[config.mk]
export PLATFORM = ihp-sg13g2
export DESIGN_NAME = timer_scheduler
export DESIGN_NICKNAME = d
export VERILOG_FILES = /design/src/rtl/timer_scheduler.sv
export SDC_FILE = /design/constraint.sdc
export NUM_CORES = 1
export LEC_CHECK = 0
export BUFFER_PORTS_ARGS = -buffer_cell sg13g2_buf_2
export CORE_UTILIZATION = 45
export DETAILED_ROUTE_END_ITERATION = 16
export PLACE_DENSITY = 0.74
export SYNTH_ARGS = -nofsm -noshare
export SYNTH_HDL_FRONTEND = slang
export SYNTH_SLANG_ARGS = --single-unit
[constraint.sdc]
create_clock -name clock -period 1.51 [get_ports clock]
set_clock_uncertainty 0.1 [all_clocks]
set_input_delay 0.151 -clock clock [delete_from_list [all_inputs] [get_ports clock]]
set_output_delay 0.151 -clock clock [all_outputs]
set_load 0.005 [all_outputs]
[src/rtl/timer_scheduler.sv]
// Round-robin scheduler sharing one countdown timer among four requesters.
// Optional abort support (cancel port) is enabled by defining TIMER_SCHED_ABORT_EN.
//
// state | meaning
// IDLE  | no owner; arbitrate when any req is high
// LOAD  | grant owner, strobe timer_start with the latched duration
// RUN   | owner holds the timer; wait for timer_expired
// DONE  | pulse done to owner, release grant, remember owner for round-robin
module timer_scheduler (
    input  logic        clock,
    input  logic        reset,
    input  logic [3:0]  req,
    input  logic [23:0] duration,
    output logic [3:0]  grant,
    output logic [3:0]  done,
    output logic        busy,
    output logic        timer_start,
    output logic [5:0]  timer_param,
    input  logic        timer_expired
`ifdef TIMER_SCHED_ABORT_EN
    ,
    input  logic [3:0]  cancel
`endif
);

    typedef enum logic [1:0] {IDLE, LOAD, RUN, DONE} state_t;

    state_t      state;
    logic [1:0]  idx;
    logic [1:0]  last_granted;
    logic [1:0]  winner;
    logic [5:0]  winner_dur;
    logic        abort;

    // Lowest offset from last_granted+1 wins; descending loop lets it overwrite.
    function automatic logic [1:0] rr_pick(input logic [3:0] r, input logic [1:0] last);
        logic [1:0] c;
        rr_pick = last;
        for (int k = 4; k >= 1; k--) begin
            c = last + 2'(k);
            if (r[c]) rr_pick = c;
        end
    endfunction

    always_comb begin
        winner     = rr_pick(req, last_granted);
        winner_dur = duration[6*winner +: 6];
    end

`ifdef TIMER_SCHED_ABORT_EN
    always_comb abort = cancel[idx];
`else
    always_comb abort = 1'b0;
`endif

    always_ff @(posedge clock) begin
        if (reset) begin
            state        <= IDLE;
            idx          <= 2'd0;
            last_granted <= 2'd3;
            grant        <= 4'b0000;
            done         <= 4'b0000;
            busy         <= 1'b0;
            timer_start  <= 1'b0;
            timer_param  <= 6'd0;
        end else begin
            timer_start <= 1'b0;
            done        <= 4'b0000;
            case (state)
                IDLE: begin
                    if (|req) begin
                        idx         <= winner;
                        timer_param <= winner_dur;
                        timer_start <= 1'b1;
                        grant       <= 4'b0001 << winner;
                        busy        <= 1'b1;
                        state       <= LOAD;
                    end
                end
                LOAD: begin
                    if (abort) begin
                        grant        <= 4'b0000;
                        busy         <= 1'b0;
                        last_granted <= idx;
                        state        <= IDLE;
                    end else begin
                        state <= RUN;
                    end
                end
                RUN: begin
                    // Abort takes priority over a simultaneous expiry.
                    if (abort) begin
                        grant        <= 4'b0000;
                        busy         <= 1'b0;
                        last_granted <= idx;
                        state        <= IDLE;
                    end else if (timer_expired) begin
                        grant <= 4'b0000;
                        done  <= 4'b0001 << idx;
                        state <= DONE;
                    end
                end
                DONE: begin
                    last_granted <= idx;
                    busy         <= 1'b0;
                    state        <= IDLE;
                end
                default: state <= IDLE;
            endcase
        end
    end

endmodule
==> results of run 1 <==
[worst max-delay path, cell delays in order, from the launching register on]
cell and delay, ns:
dfrbpq_1 0.25, nand2b_1 0.10, a21o_1 0.16, nand3b_1 0.14
buf_1 0.17, a221oi_1 0.22, nor4_1 0.08
[kinds of logic (layout without fill, tap and decap cells)]
| logic type | Yosys count | in the layout | synth area share (%) |
|---|---|---|---|
| DFF | 22 | 22 | 50.8 |
| and+or+nand+nor | 66 | 66 | 27.9 |
| other | 1 | 22 | 0.342 |
| xor gates and xnor gates | 1 | 1 | 0.684 |
| buffers and inverters | 10 | 65 | 4.44 |
| muxes | 1 | 1 | 0.855 |
| AOI/OAI and AO/OA | 27 | 27 | 15.0 |
[final timing paths]
kind               endpoint             from  slack [ns]  cells after the start
max          timer_param[1]  last_granted[1]        0.17                      6
min          timer_param[0]     duration[18]         0.1                      3
max reg2reg  timer_param[1]  last_granted[1]        0.17                      6
min reg2reg        grant[3]         grant[3]        0.21                      2
[cells in the mapped netlist, types with 2 or more instances]
cell type,count
nand2b_1,6
nor2_1,14
dfrbpq_1,22
or2_1,3
a21oi_1,11
o21ai_1,2
nor2b_1,6
a21o_1,2
nor3_1,2
nand3b_1,2
a221oi_1,12
nand2_1,8
nor4_1,7
and2_1,13
inv_1,2
buf_1,5
[power by group]
part	switching, uW	internal, uW
Sequential	42.5	899
Combinational	165	151
Clock	121	70.2
[registers in the layout, summed over array words and instances, names as in the netlist]
register      flops
busy              1
done              4
grant             4
idx               2
last_granted      2
state             2
timer_param       6
timer_start       1
[metal layers]
metal   part of all wire (%)  global-route usage [%]  vias to the layer above  routed length (um)
Metal1                     -                       -                      599                   -
Metal2                    63                    18.5                      465                2870
Metal3                    36                    8.45                       16                1640
Metal4                   1.6                   0.182                        0                  74
Metal5                     0                       0                        -                   0
[repair_timing]
action	4_1_cts	5_1_grt
setup buffers	0	0
endpoints found under the hold margin	0	1
hold buffers	0	1
setup endpoints to repair	0	0
[stage by stage]
| step | cells | total power [uW] | worst slack [ns] | area [um2] |
|---|---|---|---|---|
| after floorplan | 149 | 1140 | 0.414 | 2280 |
| after global placement | 196 | 1260 | 0.205 | 2680 |
| after detailed placement | 196 | 1270 | 0.182 | 2680 |
| after CTS | 203 | 1460 | 0.188 | 2730 |
| after global routing | 204 | 1540 | 0.0603 | 2750 |
| final | 204 | 1450 | 0.170 | 2750 |
[layout make-up]
type / instances / area, um2
fillers: 229 / 1630
flip-flops and latches: 22 / 1080
clock buffers: 5 / 45.4
tie cells: 22 / 160
inverters: 2 / 10.9
multi-input cells: 95 / 943
repair buffers: 56 / 501
clock inverters: 2 / 10.9
==> out/results.txt, run 1 <==
The flow ran to the end, and the final reports show no timing, DRC or antenna violations. The run gives 0 as the initial antenna violation count. Data on the critical path arrives at its endpoint at 1.32 ns. TritonCTS built the clock tree.

Max-cap violations in this run came to 0. The distinct cell type count of the synthesized netlist came out at 27. In the synthesized netlist the dominant register cell turns out to be dfrbpq_1.

Wires add up to 4580 um. Summing over every cut layer, the via total after detailed routing is 1,080. The clock reaches the later pin of the worst-skew pair after 0.20 ns. The floorplan step defined a core boundary enclosing 0.00438 mm2. The max-slew violation count was 0. The detail route stage leaves a number of antenna-violating nets equal to 0.

The synthesized design contains 22 register bits. For this design the ratio of total power to cell area is 527 mW/mm2. Timing would allow up to 746 MHz. Wire length of the first global-routing pass: 7440 um. The placer congestion estimate was 0.469; the number of max-fanout violations in the final report was 0.

At the end of the flow the core is filled with cells to 62.8%. Subtracting the final worst setup slack from the clock period gives 1.34 ns. The average instance in the mapped netlist occupies 16.6 um2. The average wire length per cell after detail routing is 22.4 um. The number of I/O port buffers is 46, and the total die area is 0.0108 mm2. The H-tree was split into 2 levels.

The run gives 0 as the number of gates resized after CTS. The type of the most critical hold path was in2reg. The die is 104 um wide.

In the routed layout, each cell is associated on average with a via count of 5.29. The clock net in this run drives a total of 22 sinks. The critical path is of the reg2reg type.

Summed over all failing endpoints, the final setup total negative slack is 0 ns. For this block, the initial DRC count from the detailed router was 54. VDD sags by at most 2670 uV. The number of inserted diodes is 0, and the static leakage is 0.116 uW. The share of layout cells above drive strength 1 was 27.0%; the HPWL reported at the end of detailed placement was 3790 um. Entering global routing, the biggest net connects 9 pins.

The synthesized netlist occupies a cell area of 0.00212 mm2. At the end of the flow, the number of nets in the layout was 235. Worst-margin pin slew: 0.402 ns.

For the count of yosys warnings during synthesis, the log shows 1. Setup violations remaining at the end of the flow were counted as 0. The required arrival time at the worst endpoint came out at 1.49 ns. For this run, design rule violations remaining after detail routing come to 0. After floorplanning, the core was divided into 17 placement rows. The worst hold slack after final layout was 0.0969 ns; the fraction of post-synthesis cell area in the top cell type by area was 50.8%. The area growth from synthesis to final layout works out to 29.5%. The biggest area contributor in the post-synthesis netlist is dfrbpq_1. Summed over all layers, the global routing overflow is 0. The number of buffers between clock root and the deepest sink was 2; the overall track demand over capacity in global routing was 6.44%.

Tap insertion was completed with 0 tapcells. The hold violation total from the final report was 0; the register clock-pin slew on the reported worst setup and hold paths was 0.07 ns. In this run the worst path has a maximum fanout of 8. The tools report the number of ports placed on the die boundary as 47. The capturing element type of the critical path is a flip-flop. Sequential elements use 50.8% of the synthesized area. The master cell of the clock root buffer was buf_2. Of the available clock period, the critical path in the final layout requires 88.7%. The leading cell type in the layout, fill and taps excluded is buf_2. The tools report the via count of the first global-routing pass as 1,170. The run gives 5 as the number of clock buffers inserted by TritonCTS.

Setup repair after global routing left no endpoint under its margin. The die is 104 um tall. Element type at the critical path start: a flip-flop.

The run gives 4 as the first-pass iteration count of the detailed router. Post-synthesis cell count: 128. Measured against its own limit, the worst slew margin works out to 84.0%. Ranked by total cell area, the synthesized netlist is headed by dfrbpq_1 (51%), a221oi_1 (8.2%), and2_1 (5.6%). In the layout the commonest cells are buf_2 (52), dfrbpq_1 (22), tiehi (22), nor2_1 (14), and2_1 (13).

For this configuration, the core starts out at a cell density of 48.5%.
(Power assumes the default switching activity.)
==> run 2: changes to the inputs <==
ABC_AREA = 1   (was default)
CORE_MARGIN = 20   (was default)
PLACE_DENSITY = 0.71   (was 0.74)
==> out/results.txt, run 2 <==
The post-layout net count was 297. TritonCTS built the clock tree. The run gives 49.1% as the effective utilization at floorplan. The summed area of non-filler cells in the final layout was 0.00325 mm2. The tools report the overall track demand over capacity in global routing as 5.93%. The startpoint of the tightest hold check path was reset. The number of max-fanout violations in the final report is 0, and the worst hold slack after final layout is 0.0185 ns.

The clock latency reported for the late side of the worst-skew pair is 0.20 ns. The run gives 1.49 ns as the required arrival time at the worst endpoint. By area, the combinational part of the netlist is dominated by simple AND/OR/NAND/NOR gates. In the finished design, the share of the clock period the worst path needs comes to 96.7%. The flow ran to the end, and the final reports show no timing, DRC or antenna violations.

The fraction of post-synthesis cell area in the top cell type by area is 43.6%. VDD sags by at most 12,600 uV. Of the synthesized area, sequential elements account for 43.6%.

The clock passes through at most 2 buffers. Row generation in the floorplan step produced 18 rows. The depth of the CTS H-tree was 2. The tools report the capturing element type of the critical path as a flip-flop. The logs give 0 for the initial antenna violation count and 22 for the number of clock sinks.

Pin placement for this block handled 47 I/O pins. The aggregate routed wire length is 5330 um. After Yosys synthesis, and, or, nand and nor cells account for 36.2% of the synthesized area. In the layout the commonest cells are buf_2 (50), nand3_1 (31), inv_1 (23), tiehi (22), dfrbpq_1 (20). After technology mapping, the gate count stands at 175.

For this block, the initial DRC count from the detailed router was 61. The cell area that synthesis handed to floorplanning was 0.00247 mm2. Routability-driven placement finished with a final weighted congestion of 0.591. For this run, the slowest stage of the critical path takes 0.24 ns.

After detailed placement, the total cell area comes to 0.00302 mm2. The largest registers in the layout are timer_param (6), done (4), grant (4). The tools report the number of fillers in the final layout as 289. The repair_antennas step left the layout with diodes totalling 0.

The share of layout cells above drive strength 1 works out to 33.5%. In this run the standard cell core region covers 0.00503 mm2. Setup repair after global routing could not meet its margin everywhere.

The first global-routing pass estimated 8270 um of wire. The floorplan die width is 114 um, and the number of register bits inferred by synthesis is 22. The worst register-to-register path begins at last_granted[0].

The via count of the first global-routing pass is 1,313, and the slack of the critical path is 0.0493 ns. The most used flip-flop cell after synthesis was dfrbpq_1. The register containing the most flip-flops in the final layout is timer_param.

Adding up every negative setup slack in the final design gives 0 ns. The biggest area contributor in the post-synthesis netlist is dfrbpq_1. Summed over all layers, the global routing overflow is 0. The via count was 1,303; the average wire length per cell after detail routing was 20.0 um. On the critical path, the stage with the largest delay is an instance of dfrbpq_2. The worst setup path is launched from a flip-flop. The tools report the number of well taps as 0. By area the synthesized netlist is led by dfrbpq_1 (44%), nand3_1 (11%), a21oi_1 (5.9%). After clock tree synthesis, the clock-pin slew on the worst setup and hold paths is 0.05 ns. The power per unit of standard cell area was 497 mW/mm2; the average vias per placed instance was 4.90.

Before antenna repair, the detailed router went through 4 iterations. The synthesized netlist devotes 9.11% of its cell area to compound gates. Of all nets on the critical path, the largest fanout is 7. The worst hold path belongs to the class in2reg. The die covers 0.0130 mm2.

Before CTS, the worst setup slack after placement is 0.0450 ns. For this run, design rule violations remaining after detail routing come to 0. The flip-flop count of the largest register after layout was 6; the multiplexer fraction of the synthesized cell area was 0%. The max-slew violation count came out at 0. Total power for the finished layout comes to 1620 uW.

In this run the remaining antenna-violating nets after routing total 0. The worst-margin pin slew is 0.174 ns, and the area growth from synthesis to final layout is 31.7%. The number of I/O port buffers was 46. The hold violation total from the final report was 0; the synthesized area divided by synthesized cell count was 14.1 um2.

The peak clock frequency supported by timing was 685 MHz; the arrival time reported for the critical path endpoint was 1.44 ns. In this run, distinct cell masters in the synthesized netlist total 22. Gate family responsible for the most delay along the worst path: simple AND/OR/NAND/NOR gates.

The analysis attributes to cell leakage a power of 0.127 uW. Leading cell type in the layout, fill and taps excluded: buf_2. The count of maximum capacitance violations was 0; the count of hold-fix buffers inserted at cts was 0. The minimum clock period after layout came out at 1.46 ns. Tracing the worst setup path back leads to its startpoint at last_granted[0].

The signal on the critical path passes through xor2_1 -> nor2_2 -> nor2_2 -> nand2_2 -> nand2_1 -> nand2_2 -> nor2_1 -> a21oi_1 -> nor2b_2 -> nor2b_2. The worst pin sits at a relative slew slack of 93.1%. The critical path contains buffers and inverters numbering 0 combined.

Entering global routing, the biggest net connects 9 pins. The number of clock buffers added by TritonCTS is 5. Setup violations remaining at the end of the flow were counted as 0. The kind of critical path was reg2reg. Of the total synthesized cell area, the portion taken by XOR and XNOR cells is 0.588%. The most common cell in the synthesized netlist is nand3_1. The commonest cells after synthesis are nand3_1 (31), dfrbpq_1 (22), inv_1 (21). The tools report the master cell of the clock root buffer as buf_4. The count of yosys warnings during synthesis came out at 1. The tools report the HPWL reported at the end of detailed placement as 4260 um.

Measured along the y axis, the die boundary spans 114 um.
-- run 2: cell count changes after synthesis, moves of 7 or more --
| cell | previous run | this run |
|---|---|---|
| nor2_2 | 0 | 8 |
| nand3_1 | 1 | 31 |
| and2_1 | 13 | 0 |
| inv_1 | 2 | 21 |
| nor2b_2 | 0 | 7 |
| a221oi_1 | 12 | 0 |
| nand2_2 | 1 | 8 |
-- run 2: final timing paths --
| check | to | slack (ns) | cells after the start |
|---|---|---|---|
| max reg2reg | timer_param[0] | 0.05 | 10 |
| min reg2reg | done[0] | 0.20 | 1 |
| max | timer_param[0] | 0.05 | 10 |
| min | idx[0] | 0.02 | 2 |
-- run 2: layout make-up --
type	instances	area (um2)	share of cell area, %
Multi-Input combinational cell	123	1150	35.4
Sequential cell	22	1080	33.3
Timing Repair Buffer	71	662	20.4
Tie cell	22	160	4.91
Inverter	21	114	3.52
Clock buffer	5	72.6	2.23
Clock inverter	2	10.9	0.335
-- run 2: cell families after synthesis --
family / Yosys count
AO/OA/AOI/OAI: 24
XOR/XNOR: 1
buffers and inverters: 29
flip-flops: 22
other: 1
AND/OR/NAND/NOR: 98
-- run 2: worst register-to-register path: cells and delay by family (launching register included) --
family,cells,stage delay (ns)
flip-flops,1,0.24
AO/OA/AOI/OAI,1,0.09
XOR/XNOR,1,0.20
AND/OR/NAND/NOR,8,0.72
-- run 2: per-stage QoR --
step           instances  utilization (%)
5_1_grt              266             64.6
3_5_place_dp         249             60.1
6_report             266             64.6
2_1_floorplan        196                -
4_1_cts              256             61.8
3_3_place_gp         249             60.1
-- run 2: power breakdown --
group	switching, uW	internal (uW)
Sequential	25.2	875
Clock	135	126
Combinational	234	221
-- run 2: what timing repair did --
item	4_1_cts	5_1_grt
gates resized for setup	0	14
setup buffers	0	10
endpoints found under the setup margin	0	8
-- run 2: per-layer routing --
metal / GRT usage, % / routed length, um
Metal4: 0 / 78
Metal3: 10.2 / 2560
Metal2: 14.0 / 2690
Metal5: 0 / 0
